### config.mk
export PLATFORM = asap7
export DESIGN_NAME = display_arbiter
export DESIGN_NICKNAME = d
export VERILOG_FILES = /design/src/rtl/display_arbiter.sv
export SDC_FILE = /design/constraint.sdc
export NUM_CORES = 1
export LEC_CHECK = 0
export BUFFER_PORTS_ARGS = -buffer_cell BUFx2_ASAP7_75t_R
export CAP_MARGIN = 30
export CORE_MARGIN = 1.5
export CORE_UTILIZATION = 35
export CORNER = BC
export CTS_BUF_LIST = BUFx16f_ASAP7_75t_R
export DETAILED_ROUTE_END_ITERATION = 7
export PLACE_DENSITY = 0.59
export SETUP_SLACK_MARGIN = 2.0
export SYNTH_ARGS = -nofsm -noshare
export SYNTH_HDL_FRONTEND = slang
export SYNTH_SLANG_ARGS = --single-unit
### constraint.sdc
# times in ps, capacitances in fF
create_clock -name clock_i -period 370 [get_ports clock_i]
set_input_delay 55.5 -clock clock_i [delete_from_list [all_inputs] [get_ports clock_i]]
set_output_delay 55.5 -clock clock_i [all_outputs]
set_load 5 [all_outputs]
### src/rtl/display_arbiter.sv
// Display arbiter: live game digits by default, event messages shown for a fixed hold then a live gap.
// Optional message blink compiled in with DISPLAY_ARBITER_BLINK_EN.
module display_arbiter #(
    parameter int unsigned HOLD_CYCLES = 200_000_000,
    parameter int unsigned MIN_LIVE    = 50_000_000
`ifdef DISPLAY_ARBITER_BLINK_EN
    ,
    parameter int unsigned BLINK_HALF  = 25_000_000
`endif
) (
    input  logic        clock_i,
    input  logic        reset_i,
    input  logic [47:0] live_data_i,
    input  logic [47:0] msg_data_i,
    input  logic        msg_valid_i,
    output logic        msg_ready_o,
    input  logic        msg_abort_i,
    output logic        owner_o,
    output logic [5:0]  d1_o,
    output logic [5:0]  d2_o,
    output logic [5:0]  d3_o,
    output logic [5:0]  d4_o,
    output logic [5:0]  d5_o,
    output logic [5:0]  d6_o,
    output logic [5:0]  d7_o,
    output logic [5:0]  d8_o
);

    localparam int unsigned HW = (HOLD_CYCLES < 1) ? 1 : $clog2(HOLD_CYCLES + 1);
    localparam int unsigned GW = (MIN_LIVE < 1) ? 1 : $clog2(MIN_LIVE + 1);
    localparam logic [HW-1:0] HOLD_LOAD = HW'(HOLD_CYCLES - 1);
    localparam logic [GW-1:0] GAP_LOAD  = GW'(MIN_LIVE - 1);

    typedef enum logic [1:0] {
        S_LIVE = 2'd0,
        S_MSG  = 2'd1,
        S_GAP  = 2'd2
    } state_t;

    state_t        state_q, state_d;
    logic [HW-1:0] hold_q, hold_d;
    logic [GW-1:0] gap_q, gap_d;
    logic [47:0]   buf_q, buf_d;
    logic [47:0]   disp_q, disp_d;
    logic          owner_q, owner_d;

`ifdef DISPLAY_ARBITER_BLINK_EN
    localparam int unsigned BW = (BLINK_HALF < 1) ? 1 : $clog2(BLINK_HALF + 1);
    localparam logic [BW-1:0] BLINK_LAST = BW'(BLINK_HALF - 1);

    logic [BW-1:0] blink_q, blink_d;
    logic          phase_q, phase_d;
`endif

    always_comb begin
        state_d = state_q;
        hold_d  = hold_q;
        gap_d   = gap_q;
        buf_d   = buf_q;
        disp_d  = live_data_i;
        owner_d = 1'b0;
`ifdef DISPLAY_ARBITER_BLINK_EN
        blink_d = blink_q;
        phase_d = phase_q;
`endif
        case (state_q)
            S_LIVE: begin
                if (msg_valid_i) begin
                    buf_d   = msg_data_i;
                    hold_d  = HOLD_LOAD;
                    state_d = S_MSG;
`ifdef DISPLAY_ARBITER_BLINK_EN
                    blink_d = '0;
                    phase_d = 1'b0;
`endif
                end
            end
            S_MSG: begin
                owner_d = 1'b1;
`ifdef DISPLAY_ARBITER_BLINK_EN
                disp_d = phase_q ? 48'h0 : buf_q;
                if (blink_q == BLINK_LAST) begin
                    blink_d = '0;
                    phase_d = ~phase_q;
                end else begin
                    blink_d = blink_q + BW'(1);
                end
`else
                disp_d = buf_q;
`endif
                // Abort and hold expiry share one exit path into the live gap
                if (msg_abort_i || (hold_q == '0)) begin
                    hold_d = '0;
                    if (MIN_LIVE == 0) begin
                        state_d = S_LIVE;
                    end else begin
                        gap_d   = GAP_LOAD;
                        state_d = S_GAP;
                    end
                end else begin
                    hold_d = hold_q - HW'(1);
                end
            end
            S_GAP: begin
                if (gap_q == '0) begin
                    state_d = S_LIVE;
                end else begin
                    gap_d = gap_q - GW'(1);
                end
            end
            default: begin
                state_d = S_LIVE;
            end
        endcase
    end

    always_ff @(posedge clock_i or posedge reset_i) begin
        if (reset_i) begin
            state_q <= S_LIVE;
            hold_q  <= '0;
            gap_q   <= '0;
            buf_q   <= '0;
            disp_q  <= '0;
            owner_q <= 1'b0;
`ifdef DISPLAY_ARBITER_BLINK_EN
            blink_q <= '0;
            phase_q <= 1'b0;
`endif
        end else begin
            state_q <= state_d;
            hold_q  <= hold_d;
            gap_q   <= gap_d;
            buf_q   <= buf_d;
            disp_q  <= disp_d;
            owner_q <= owner_d;
`ifdef DISPLAY_ARBITER_BLINK_EN
            blink_q <= blink_d;
            phase_q <= phase_d;
`endif
        end
    end

    assign msg_ready_o = (state_q == S_LIVE);
    assign owner_o     = owner_q;
    assign d1_o        = disp_q[5:0];
    assign d2_o        = disp_q[11:6];
    assign d3_o        = disp_q[17:12];
    assign d4_o        = disp_q[23:18];
    assign d5_o        = disp_q[29:24];
    assign d6_o        = disp_q[35:30];
    assign d7_o        = disp_q[41:36];
    assign d8_o        = disp_q[47:42];

endmodule

## Word level (Yosys, flattened, before mapping)

Index checks and enable logic that the tools add are counted.
Widths: inputs -> output; s select.

- $add $sub $neg: 2
- Eq/ne operators: 6
- Multiplexer cells: 12
- Reduce and logical (&&, ||, !) cells: 10

Operators by type and width:

| operator | number |
|---|---|
| $mux 28 | 2 |
| $pmux 28 s2 | 1 |
| $mux 26 | 2 |
| $pmux 26 s2 | 1 |
| $mux 48 | 1 |
| $logic_not 28->1 | 1 |
| $sub 28x1->28 const B | 1 |
| $logic_not 26->1 | 1 |
| $sub 26x1->26 const B | 1 |
| $ne 2x2->1 const B | 4 |
| $mux 2 | 3 |
| $pmux 2 s3 | 1 |
| $reduce_and 3->1 | 2 |
| $reduce_and 2->1 | 2 |
| $reduce_bool 2->1 | 2 |
| $eq 2x1->1 const B | 1 |
| $eq 2x2->1 const B | 1 |
| $logic_not 2->1 | 1 |
| $logic_or 1x1->1 | 1 |
| $mux 1 | 1 |

- Bits in registers: 153
- Input port bits: 100
- Output and inout bits: 50
- Word-level logic and storage cells: 36

## Depth between registers and ports, before layout

Gate-level depths: netlist of run 1.

- Depth in word-level cells: 4
- Gate-level depth with buffers: 9
- Mapped depth without buffers: 6

## Least setup slack after synthesis of run 1

No wires, ideal clock.

- Path type: register to register
- From: reg hold_q[9]
- To: reg hold_q[1]
- Library setup time: 5.9 ps
- Arrival: 215.2 ps
- Data required time: 364.1 ps
- Slack: 148.8 ps
- Cell stages (with the launch flop): 7
- Buffers on the path: 1
- Clock period less this slack: 221.2 ps
- Path through: DFFASRHQNx1 > AND4x2 > AND5x1 > AOI21x1 > OR3x1 > BUFx3 > OA211x2

- Longest elaborated chain between the ends: 4

RTL lines:

| what | line | RTL |
|---|---|---|
| start: declaration | 41 | `logic [HW-1:0] hold_q, hold_d;` |
| start signal: assignment | 131 | `hold_q <= hold_d;` |
| $logic_not 28->1 | 92 | `if (msg_abort_i \|\| (hold_q == '0)) begin` |
| $logic_or 1x1->1 | 92 |  |
| $mux 28 | 92 |  |
| $pmux 28 s2 | 66 | `case (state_q)` |

No other way between the ends.
A chain may end at the register's enable or synchronous reset.

## Worst setup path after layout of run 1

- From: reg hold_q[9]
- To: reg gap_q[1]

- Longest elaborated chain between the ends: 4

RTL lines:

| what | line | RTL |
|---|---|---|
| $logic_not 28->1 | 92 |  |
| $logic_or 1x1->1 | 92 |  |
| $ne 2x2->1 (no line) | n/a |  |
| $reduce_and 3->1 (no line) | n/a |  |
| end signal: assignment | 132 | `gap_q <= gap_d;` |
| end: declaration | 42 | `logic [GW-1:0] gap_q, gap_d;` |

No other way between the ends.

==> impl_summary.log, run 1 <==
[metrics] headroom to the max-slew limit: 45.57%
[metrics] nature of the critical path startpoint: flop
[metrics] cell area after synthesis: 109.7 sq um
[metrics] worst reg2reg path endpoint: gap_q[1]
[metrics] hold-critical path endpoint: disp_q[43]
[metrics] CTS tree: done
[metrics] Hold Slack: 15.57 ps
[metrics] Crit-path slowest cell: OR2x2_ASAP7_75t_R
[metrics] number of buffers added on ports: 149
[metrics] initial standard-cell utilization of the core: 35.41%
[metrics] synthesized instance count: 723
[metrics] min setup slack post-route: 88.76 ps
[metrics] startpoint of the worst-slack reg-to-reg timing path: hold_q[9]
[metrics] Post-CTS Repair Setup Buffers: 0
[metrics] TNS Setup: 0 ps
[metrics] area overhead of the layout relative to synthesis: 22.91%
[metrics] Std-Cell Core Area: 309.9 sq um
[metrics] Hold WC Path Type: input port to flop
[metrics] number of distinct library cell variants in the gate-level netlist after synthesis: 36
[metrics] number of fillers in the final layout: 1585
[metrics] cell at the root of the clock tree: BUFx16f_ASAP7_75t_R
[metrics] cell types with the largest area share after synthesis: DFFASRHQNx1_ASAP7_75t_R 53%, OA21x2_ASAP7_75t_R 5.6%, AO21x1_ASAP7_75t_R 5.3%
[metrics] register area share after synthesis: 52.86%
[metrics] global-route wire length before repair: 3.671 mm
[metrics] number of buffers added by the clock tree synthesis step: 17
[metrics] portion of synthesized cell area occupied by the leading cell type: 52.86%
[metrics] number of max-cap violations: 0
[metrics] total number of clock tree sinks: 153
[metrics] setup repair after global routing missed its margin: no
[metrics] minimum period implied by the final worst setup slack: 281.2 ps
[metrics] number of global-route vias before repair: 6975
[metrics] post-cts resize count: 0
[metrics] number of nets with antenna violations after routing: 0
[metrics] final global-route overflow total: 0
[metrics] Reg clk slew, reported paths: 12 ps
[metrics] CTS max path bufs: 2
[metrics] clock latency of the later-clocked register in the worst-skew pair: 51 ps
[metrics] total vias in the final route: 7589
[metrics] minimum setup slack after placement: 98.83 ps
[metrics] Yosys warning total: 1
[metrics] cell type contributing the most total cell area after synthesis: DFFASRHQNx1_ASAP7_75t_R
[metrics] routed via count divided by cell count: 6.611
[metrics] number of max-slew violations in the final report: 0
[metrics] Post-Route WL: 2.314 mm
[metrics] setup slack on the worst flop-to-flop path: 89 ps
[metrics] CTS HTree Levels: 4
[metrics] height of the die: 20.71 um
[metrics] largest delay contributor family on the critical path: simple AND/OR/NAND/NOR gates
[metrics] worst hold stages: 2
[metrics] x dimension of the die: 20.71 um
[metrics] antenna diode count: 0
[metrics] pin count of the biggest net entering global routing: 107
[metrics] GRT Util Overall: 6.595%
[metrics] Worst EP arrival: 312 ps
[metrics] Worst Hold Launch: live_data_i[43]
[metrics] share of cells above drive strength 1: 29.76%
[metrics] drt first pass iters: 4
[metrics] number of hold violations in the final report: 0
[metrics] CP bufs+invs: 1
[metrics] Critical Path Fanout Max: 16
[metrics] final routed wire length divided by cell count: 2.016 um
[metrics] chain of cells forming the critical path: AND4x2, AND5x1, AOI21x1, OR2x2, INVx8, OA211x2
[metrics] Leak: 63.38 nW
[metrics] final net count: 1107
[metrics] cts hold-fix bufs: 0
[metrics] cell area power density: 24040 mW/mm^2
[metrics] maximum clock skew at final layout: 11.15 ps
[metrics] outcome: completed
[metrics] Rows: 65
[metrics] type of element capturing the critical path: flop
[metrics] Avg Inst Size Synth: 0.1518 sq um
[metrics] number of placed I/O pins: 150
[metrics] Slowest Stage Delay on Critical Path: 52 ps
[metrics] Worst Reg2Reg Path Length in Cells: 6
[metrics] 1st-iter DRT viols: 195
[metrics] achievable frequency: 3556 MHz
[metrics] Critical Setup Path Class: flop to flop
[metrics] HPWL after DPL: 1.670 mm
[metrics] required arrival time at the worst endpoint: 401 ps
[metrics] RePlAce Congestion: 0.5519
[metrics] slew at the pin closest to its max-slew limit: 174.2 ps
[metrics] commonest cells after routing, fill and taps aside: 153 x DFFASRHQNx1_ASAP7_75t_R, 153 x TIEHIx1_ASAP7_75t_R, 149 x BUFx2_ASAP7_75t_R
[metrics] DRC violations left: 0
[metrics] Setup Viol. Count Final: 0
[metrics] Seq cells post-synth: 153
[metrics] period utilisation layout: 76.01%
[metrics] Die ar.: 428.7 sq um
[metrics] Max rail drop VDD: 6.596 mV
through the flow:
stage | instances | power, W | instance area, sq um | utilization (%)
floorplan | 875 | 0.002321 | 116.4 | -
global placement | 1118 | 0.002522 | 128.4 | 41.44
detailed placement | 1118 | 0.002531 | 128.4 | 41.44
CTS | 1148 | 0.003256 | 134.9 | 43.52
global route | 1148 | 0.003350 | 134.9 | 43.52
finish | 1148 | 0.003242 | 134.9 | 43.52
registers in the layout, indices dropped and copies added, names as in the netlist:
name / count
hold_q: 28
gap_q: 26
disp_q: 48
buf_q: 48
owner_o: 1
state_q: 2
layout make-up:
cell class | instances | area, sq um | share of cell area (%)
Tap cell | 130 | 3.791 | 2.811
Clock inverter | 13 | 1.006 | 0.7459
Inverter | 88 | 3.995 | 2.962
Multi-Input combinational cell | 439 | 44.31 | 32.85
Sequential cell | 153 | 58.00 | 43.01
Clock buffer | 17 | 5.453 | 4.043
Timing Repair Buffer | 155 | 11.62 | 8.616
Tie cell | 153 | 6.692 | 4.962
synth_stat cells (all sizes together):
library cell and n:
DFFASRHQN 153, INV 88, AO21 66, OA21 60, NAND2 58, NOR2 55
BUF 42, AND4 37, AND3 28, AND2 21, OR3 16, OA211 14
OAI21 14, AOI21 13, AND5 12, XNOR2 9, AOI22 6, AO221 4
AO22 4, AO32 4, AOI211 4, NAND3 4, OAI22 4, OR4 2
XOR2 2, AOI221 1, OR2 1, TIEHI 1
per-layer routing:
metal / track usage, % / wire length, um
M5: 2.065 / 101
M4: 3.859 / 268
M3: 11.82 / 1025
M6: 0 / 0
M7: 0 / 0
M2: 14.97 / 918
cells by family (layout without fill, tap and decap cells):
group           Yosys count  after routing  share of synthesized area [%]
compound gates          194            194                          18.80
xor+xnor                 11             11                          1.608
buf+inv                 130            273                          6.830
flops                   153            153                          52.86
other cells               1            153                        0.03986
simple gates            234            234                          19.86
power breakdown:
part	leakage, nW	internal [W]	switching, W
sequential	18.3	0.000977	0.000206
combinational	38.9	0.000588	0.000749
clock	6.25	0.000436	0.000286
total	63.4	0.00200	0.00124
worst max-delay path by stage:
stage,cells after the start,slack [ps],endpoint,from
6_report,6,89,gap_q[1],hold_q[9]
4_1_cts,6,93,gap_q[1],hold_q[9]
2_1_floorplan,1,28,buf_q[0],reset_i
3_3_place_gp,6,101,gap_q[1],hold_q[9]
5_1_grt,6,82,gap_q[1],hold_q[9]
3_5_place_dp,6,99,gap_q[1],hold_q[9]
No activity file was read; power rests on OpenSTA's default activity.
==> inputs of run 2 (changes only) <==
--- a/config.mk
+++ b/config.mk
@@ -12,7 +12,7 @@
 export CORNER = BC
 export CTS_BUF_LIST = BUFx16f_ASAP7_75t_R
 export DETAILED_ROUTE_END_ITERATION = 7
-export PLACE_DENSITY = 0.59
+export PLACE_DENSITY = 0.61
 export SETUP_SLACK_MARGIN = 2.0
 export SYNTH_ARGS = -nofsm -noshare
 export SYNTH_HDL_FRONTEND = slang
==> constraint.sdc (replaced) <==
# times in ps, capacitances in fF
create_clock -name clock_i -period 241 [get_ports clock_i]
set_input_delay 36.15 -clock clock_i [delete_from_list [all_inputs] [get_ports clock_i]]
set_output_delay 36.15 -clock clock_i [all_outputs]
set_load 5 [all_outputs]
==> run 2 against run 1 <==
Utilization up 3.4 points. Register-to-register slack worse by 81 ps. First-iteration DRC count up 13%. Clock power up 57%. Critical path type unchanged.
==> impl_summary.log, run 2 (synthesis results as in run 1) <==
[metrics] outcome: completed
[metrics] CTS HTree Levels: 4 (unchanged)
[metrics] sequential power share: 34.0% (-2.5 points)
[metrics] worst reg2reg path endpoint: disp_q[20]
[metrics] 1st-iter DRT viols: 220 (+13%)
[metrics] cell area power density: 35370 mW/mm^2 (+47%)
[metrics] final routed wire length divided by cell count: 1.919 um (-4.8%)
[metrics] Critical Path Sink: disp_q[20]
[metrics] headroom to the max-slew limit: 68.81% (+23 points)
[metrics] Die ar.: 428.7 sq um (unchanged)
[metrics] Worst EP arrival: 266 ps (-46 ps)
[metrics] cell at the root of the clock tree: BUFx16f_ASAP7_75t_R
[metrics] number of max-slew violations in the final report: 0 (unchanged)
[metrics] nature of the critical path startpoint: flop
[metrics] RePlAce Congestion: 0.5499 (-0.36%)
[metrics] minimum period implied by the final worst setup slack: 233.5 ps (-47.71 ps)
[metrics] CTS max path bufs: 2 (unchanged)
[metrics] TNS Setup: 0 ps (unchanged)
[metrics] commonest cells after routing, fill and taps aside: 227 x BUFx2_ASAP7_75t_R, 153 x DFFASRHQNx1_ASAP7_75t_R, 153 x TIEHIx1_ASAP7_75t_R
[metrics] global-route wire length before repair: 3.917 mm (+6.7%)
[metrics] total number of clock tree sinks: 153 (unchanged)
[metrics] Reg clk slew, reported paths: 10 ps (-2 ps)
[metrics] part of the total power dissipated in the clock network: 22.0% (-0.3 points)
[metrics] antenna diode count: 0 (unchanged)
[metrics] pin count of the biggest net entering global routing: 45 (-58%)
[metrics] total vias in the final route: 8166 (+7.6%)
[metrics] Post-Route WL: 2.450 mm (+5.9%)
[metrics] CTS tree: done
[metrics] share of cells above drive strength 1: 37.66% (+7.9 points)
[metrics] Critical Path Fanout Max: 38 (+22)
[metrics] Worst Reg2Reg Path Length in Cells: 6 (unchanged)
[metrics] number of buffers added by the clock tree synthesis step: 17 (unchanged)
[metrics] clock latency of the later-clocked register in the worst-skew pair: 47 ps (-4 ps)
[metrics] Post-CTS Repair Setup Buffers: 0 (unchanged)
[metrics] achievable frequency: 4282 MHz (+20%)
[metrics] number of nets with antenna violations after routing: 0 (unchanged)
[metrics] maximum clock skew at final layout: 5.309 ps (-5.838 ps)
[metrics] final global-route overflow total: 0 (unchanged)
[metrics] area overhead of the layout relative to synthesis: 32.62%
[metrics] startpoint of the worst-slack reg-to-reg timing path: state_q[0]
[metrics] DRC violations left: 0 (unchanged)
[metrics] number of global-route vias before repair: 7766 (+11%)
[metrics] number of max-cap violations: 0 (unchanged)
[metrics] Setup Viol. Count Final: 0 (unchanged)
[metrics] Max rail drop VDD: 10.72 mV (+62%)
[metrics] most common cell after layout, fill and taps aside: BUFx2_ASAP7_75t_R
[metrics] initial standard-cell utilization of the core: 35.41% (unchanged)
[metrics] net switching power: 0.001968 W (+59%)
[metrics] Std-Cell Core Area: 309.9 sq um (unchanged)
[metrics] slew at the pin closest to its max-slew limit: 99.80 ps (-74.38 ps)
[metrics] Leak: 72.07 nW (+14%)
[metrics] net switching share of the total power: 38.22% (about the same)
[metrics] x dimension of the die: 20.71 um (unchanged)
[metrics] height of the die: 20.71 um (unchanged)
[metrics] largest registers ranked by flip-flop count: buf_q x48, disp_q x48, hold_q x28
[metrics] combinational share of power: 44.0% (+2.8 points)
[metrics] origin of the worst setup path: state_q[0]
[metrics] number of buffers added on ports: 149 (unchanged)
[metrics] setup repair after global routing missed its margin: no
[metrics] Rows: 65 (unchanged)
[metrics] drt first pass iters: 4 (unchanged)
[metrics] Cell Int Power: 0.003180 W (+59%)
[metrics] number of placed I/O pins: 150 (unchanged)
[metrics] number of hold violations in the final report: 0 (unchanged)
[metrics] Hold WC Path Type: input port to flop
[metrics] GRT Util Overall: 7.032% (+0.44 points)
[metrics] Critical Setup Path Class: flop to flop
[metrics] overall power consumption: 0.005148 W (+59%)
[metrics] type of element capturing the critical path: flop
[metrics] required arrival time at the worst endpoint: 273 ps (-127 ps)
[metrics] final net count: 1234 (+11%)
[metrics] setup slack on the worst flop-to-flop path: 7 ps (-81 ps)
[metrics] routed via count divided by cell count: 6.395 (-3.3%)
[metrics] period utilisation layout: 96.90% (+21 points)
[metrics] HPWL after DPL: 1.790 mm (+7.2%)
## run 2: cell types whose count changed in the layout (fill, tap and decap cells not counted), sizes merged
cell,change
BUF,+127
CKINVDC,+1
INV,+1
## run 2: how the worst min path moves through the flow
| stage | slack [ps] | to | depth (start not counted) | start |
|---|---|---|---|---|
| floorplan | 36 | hold_q[27] | 1 | hold_q[27] |
| global placement | 39 | hold_q[27] | 1 | hold_q[27] |
| detailed placement | 39 | hold_q[27] | 1 | hold_q[27] |
| CTS | 0.1 | disp_q[44] | 2 | live_data_i[44] |
| global route | 0.2 | buf_q[14] | 2 | msg_data_i[14] |
| finish | 3 | buf_q[14] | 2 | msg_data_i[14] |
## run 2: what timing repair did
| item | in CTS | in global routing |
|---|---|---|
| gates resized for setup | 0 | 1 |
| endpoints found under the hold margin | 75 | 3 |
| hold buffers | 75 | 3 |
| endpoints found under the setup margin | 0 | 8 |
## run 2: layer usage
metal / part of all wire (%) / wire, um / up-vias / GRT usage, %
M1: - / - / 3124 / -
M2: 36 / 884 / 4464 / 15.11
M3: 48 / 1167 / 479 / 13.66
M4: 12 / 299 / 99 / 3.634
M5: 4.0 / 98 / 0 / 2.206
M6: 0 / 0 / 0 / 0
M7: 0 / 0 / - / 0
## run 2: stage by stage
step | area [sq um] | worst slack (ps) | std cells | utilization, % | hold slack [ps]
global placement | 132.9 | 16.18 | 1167 | 42.89 | 39.29
finish | 145.5 | 7.476 | 1277 | 46.96 | 3.051
CTS | 145.3 | 8.997 | 1274 | 46.88 | 0.1329
floorplan | 116.4 | 19.81 | 875 | - | 36.43
detailed placement | 132.9 | 14.13 | 1167 | 42.89 | 38.88
global route | 145.5 | 3.808 | 1277 | 46.96 | 0.1805
## run 2: critical path, stage by stage (launching register included)
cell and delay [ps]:
DFFASRHQNx1_ASAP7_75t_R 58, INVx1_ASAP7_75t_R 27, NAND2x2_ASAP7_75t_R 13, BUFx6f_ASAP7_75t_R 21
BUFx3_ASAP7_75t_R 49, NOR2x1_ASAP7_75t_R 13, AO21x1_ASAP7_75t_R 13
## run 2: power groups by stage
stage / clock [W] / combinational (W) / sequential, W
after CTS: 0.00114 / 0.00227 / 0.00175
after floorplan: 0 / 0.00178 / 0.00177
after detailed placement: 0 / 0.00224 / 0.00177
after global routing: 0.00117 / 0.00237 / 0.00177
final: 0.00113 / 0.00226 / 0.00175
after global placement: 0 / 0.00223 / 0.00177
## run 2: layout make-up
class / instances / area, sq um
fill: 1543 / 164.4
sequential: 153 / 58.00
multi-input combinational: 439 / 44.32
timing repair buffer: 282 / 21.83
tie: 153 / 6.692
clock buffer: 17 / 5.453
inverter: 88 / 3.995
tap: 130 / 3.791
clock inverter: 15 / 1.443
==> inputs of run 3 (changes only) <==
--- a/config.mk
+++ b/config.mk
@@ -8,11 +8,12 @@
 export BUFFER_PORTS_ARGS = -buffer_cell BUFx2_ASAP7_75t_R
 export CAP_MARGIN = 30
 export CORE_MARGIN = 1.5
-export CORE_UTILIZATION = 35
+export CORE_UTILIZATION = 45
 export CORNER = BC
 export CTS_BUF_LIST = BUFx16f_ASAP7_75t_R
 export DETAILED_ROUTE_END_ITERATION = 7
-export PLACE_DENSITY = 0.61
+export PLACE_DENSITY = 0.73
+export RECOVER_POWER = 25
 export SETUP_SLACK_MARGIN = 2.0
 export SYNTH_ARGS = -nofsm -noshare
 export SYNTH_HDL_FRONTEND = slang
==> run 3 against run 2 <==
Clock power increased by 11%. The flow now finishes with violations (setup timing). Routed wire length down 0.41%. Clock skew grew 2.4 ps. Sequential cell count unchanged. Critical path type unchanged.
==> impl_summary.log, run 3 (synthesis results as in run 1) <==
[metrics] chain of cells forming the critical path: BUFx3, NAND2x2, BUFx6f, NOR2x1, AO21x1
[metrics] pin count of the biggest net entering global routing: 87 (+93%)
[metrics] Rows: 57 (-12%)
[metrics] DRC violations left: 0 (unchanged)
[metrics] Worst EP arrival: 287 ps (+21 ps)
[metrics] RePlAce Congestion: 0.5709 (+3.8%)
[metrics] antenna diode count: 0 (unchanged)
[metrics] Max rail drop VDD: 14.31 mV (+33%)
[metrics] setup repair after global routing missed its margin: no
[metrics] worst hold stages: 2 (unchanged)
[metrics] required arrival time at the worst endpoint: 285 ps (+11 ps)
[metrics] number of global-route vias before repair: 7651 (-1.5%)
[metrics] min setup slack post-route: -2.597 ps (-10.07 ps)
[metrics] 1st-iter DRT viols: 289 (+31%)
[metrics] net switching share of the total power: 38.99% (+0.77 points)
[metrics] Post-CTS Repair Setup Buffers: 0 (unchanged)
[metrics] final global-route overflow total: 0 (unchanged)
[metrics] CTS HTree Levels: 4 (unchanged)
[metrics] slew at the pin closest to its max-slew limit: 283.8 ps (+184.0 ps)
[metrics] number of max-slew violations in the final report: 0 (unchanged)
[metrics] maximum clock skew at final layout: 7.728 ps (+2.419 ps)
[metrics] combinational share of power: 43.0% (-1.0 points)
[metrics] initial standard-cell utilization of the core: 45.85% (+10 points)
[metrics] Std-Cell Core Area: 239.3 sq um (-23%)
[metrics] period utilisation layout: 101.1% (+4.2 points)
[metrics] type of element capturing the critical path: flop
[metrics] Crit-path slowest cell: DFFASRHQNx1_ASAP7_75t_R
[metrics] clock latency of the later-clocked register in the worst-skew pair: 49 ps (about the same)
[metrics] minimum setup slack after placement: 10.45 ps (-3.679 ps)
[metrics] minimum period implied by the final worst setup slack: 243.6 ps (+10.07 ps)
[metrics] number of placed I/O pins: 150 (unchanged)
[metrics] setup slack on the worst flop-to-flop path: -3 ps (-10 ps)
[metrics] commonest cells after routing, fill and taps aside: 235 x BUFx2_ASAP7_75t_R, 153 x DFFASRHQNx1_ASAP7_75t_R, 153 x TIEHIx1_ASAP7_75t_R
[metrics] Post-Route WL: 2.440 mm (-0.41%)
[metrics] hold-critical path endpoint: buf_q[1]
[metrics] part of the total power dissipated in the clock network: 23.8% (+1.8 points)
[metrics] headroom to the max-slew limit: 11.30% (-58 points)
[metrics] cell area power density: 35870 mW/mm^2 (+1.4%)
[metrics] nature of the critical path startpoint: flop
[metrics] Setup Viol. Count Final: 1 (+1)
[metrics] sequential power share: 33.2% (-0.8 points)
[metrics] final net count: 1232 (-0.16%)
[metrics] Critical Setup Path Class: flop to flop
[metrics] number of hold violations in the final report: 0 (unchanged)
[metrics] violated checks: setup timing
[metrics] Worst Reg2Reg Path Length in Cells: 5 (-1)
[metrics] Reg clk slew, reported paths: 11 ps (about the same)
[metrics] number of buffers added on ports: 149 (unchanged)
[metrics] GRT Util Overall: 8.446% (+1.4 points)
[metrics] final design utilization: 61.49% (+15 points)
[metrics] Worst Hold Launch: msg_data_i[1]
[metrics] number of max-cap violations: 0 (unchanged)
[metrics] number of fillers in the final layout: 1123 (-27%)
[metrics] share of cells above drive strength 1: 37.55% (-0.11 points)
[metrics] final routed wire length divided by cell count: 1.938 um (+1.0%)
[metrics] x dimension of the die: 18.62 um (-10%)
[metrics] Hold WC Path Type: input port to flop
[metrics] most common cell after layout, fill and taps aside: BUFx2_ASAP7_75t_R
[metrics] worst reg2reg path endpoint: disp_q[7]
[metrics] CTS max path bufs: 2 (unchanged)
[metrics] drt first pass iters: 4 (unchanged)
[metrics] largest registers ranked by flip-flop count: buf_q x48, disp_q x48, hold_q x28
[metrics] height of the die: 18.62 um (-10%)
[metrics] total number of clock tree sinks: 153 (unchanged)
[metrics] CP bufs+invs: 2 (-1)
[metrics] Critical Path Fanout Max: 86 (+130%)
[metrics] net switching power: 0.002058 W (+4.6%)
[metrics] Cell Int Power: 0.003221 W (+1.3%)
[metrics] HPWL after DPL: 1.712 mm (-4.3%)
[metrics] number of buffers added by the clock tree synthesis step: 17 (unchanged)
[metrics] number of nets with antenna violations after routing: 0 (unchanged)
[metrics] achievable frequency: 4105 MHz (-4.1%)
[metrics] total vias in the final route: 8317 (+1.8%)
[metrics] cell at the root of the clock tree: BUFx16f_ASAP7_75t_R
[metrics] CTS tree: done
[metrics] routed via count divided by cell count: 6.606 (+3.3%)
[metrics] Slowest Stage Delay on Critical Path: 46 ps (-12 ps)
[metrics] global-route wire length before repair: 3.827 mm (-2.3%)
[metrics] startpoint of the worst-slack reg-to-reg timing path: state_q[1]
[metrics] largest delay contributor family on the critical path: flip-flops
[metrics] area overhead of the layout relative to synthesis: 34.14%
[metrics] outcome: complete, but fails checks
[metrics] Leak: 72.07 nW (about the same)
[metrics] Die ar.: 346.5 sq um (-19%)
run 3: cell count changes in the layout (fill, tap and decap cells not counted), sizes merged:
cell,before,now
CKINVDC,1,11
INV,102,92
BUF,299,297
run 3: per-layer routing:
| metal | track usage (%) | wire [um] | vias up |
|---|---|---|---|
| M1 | - | - | 3120 |
| M2 | 18.84 | 856 | 4516 |
| M3 | 15.96 | 1128 | 585 |
| M4 | 4.410 | 348 | 96 |
| M5 | 2.596 | 107 | 0 |
| M6 | 0 | 0 | 0 |
| M7 | 0 | 0 | - |
run 3: worst register-to-register path, stage by stage (launching register included):
cell and delay [ps]:
DFFASRHQNx1_ASAP7_75t_R 46, BUFx3_ASAP7_75t_R 23, NAND2x2_ASAP7_75t_R 16, BUFx6f_ASAP7_75t_R 20, NOR2x1_ASAP7_75t_R 116, AO21x1_ASAP7_75t_R 22
run 3: per-stage QoR:
step / hold WS, ps / instances / area, sq um / setup TNS, ps / total power (W)
finish: 2.369 / 1259 / 147.2 / -2.597 / 0.005279
global route: 0.2123 / 1259 / 147.2 / 0 / 0.005403
CTS: 0.07479 / 1257 / 147.3 / 0 / 0.005249
detailed placement: 37.77 / 1144 / 131.8 / 0 / 0.003972
global placement: 38.06 / 1144 / 131.8 / 0 / 0.003953
floorplan: 36.43 / 875 / 116.4 / 0 / 0.003555
run 3: what timing repair did:
action	CTS	global route
hold endpoints to repair	81	2
resized for setup	0	1
endpoints found under the setup margin	0	8
hold buffers	81	2
run 3: worst max path at each step:
stage               start    endpoint  cells after the start
6_report       state_q[1]   disp_q[7]                      5
2_1_floorplan   hold_q[9]   hold_q[1]                      6
3_3_place_gp   hold_q[16]   hold_q[7]                      5
4_1_cts        hold_q[16]  hold_q[24]                      5
3_5_place_dp   hold_q[16]   hold_q[4]                      5
5_1_grt        hold_q[16]  hold_q[11]                      6
run 3: cell type report:
cell class                 count  area, sq um  share of cell area [%]
sequential                   153        58.00                   39.41
multi-input combinational    439        44.32                   30.11
timing repair buffer         280        21.36                   14.51
tie                          153        6.692                   4.547
clock buffer                  17        5.453                   3.705
clock inverter                15        4.068                   2.764
inverter                      88        3.966                   2.694
tap                          114        3.324                   2.259
run 3: power by group through the flow:
stage / combinational (W) / sequential (W) / clock (W)
final: 0.00227 / 0.00175 / 0.00125
after global routing: 0.00234 / 0.00177 / 0.00129
after CTS: 0.00224 / 0.00175 / 0.00126
after detailed placement: 0.00220 / 0.00177 / 0
after global placement: 0.00219 / 0.00176 / 0
after floorplan: 0.00178 / 0.00177 / 0
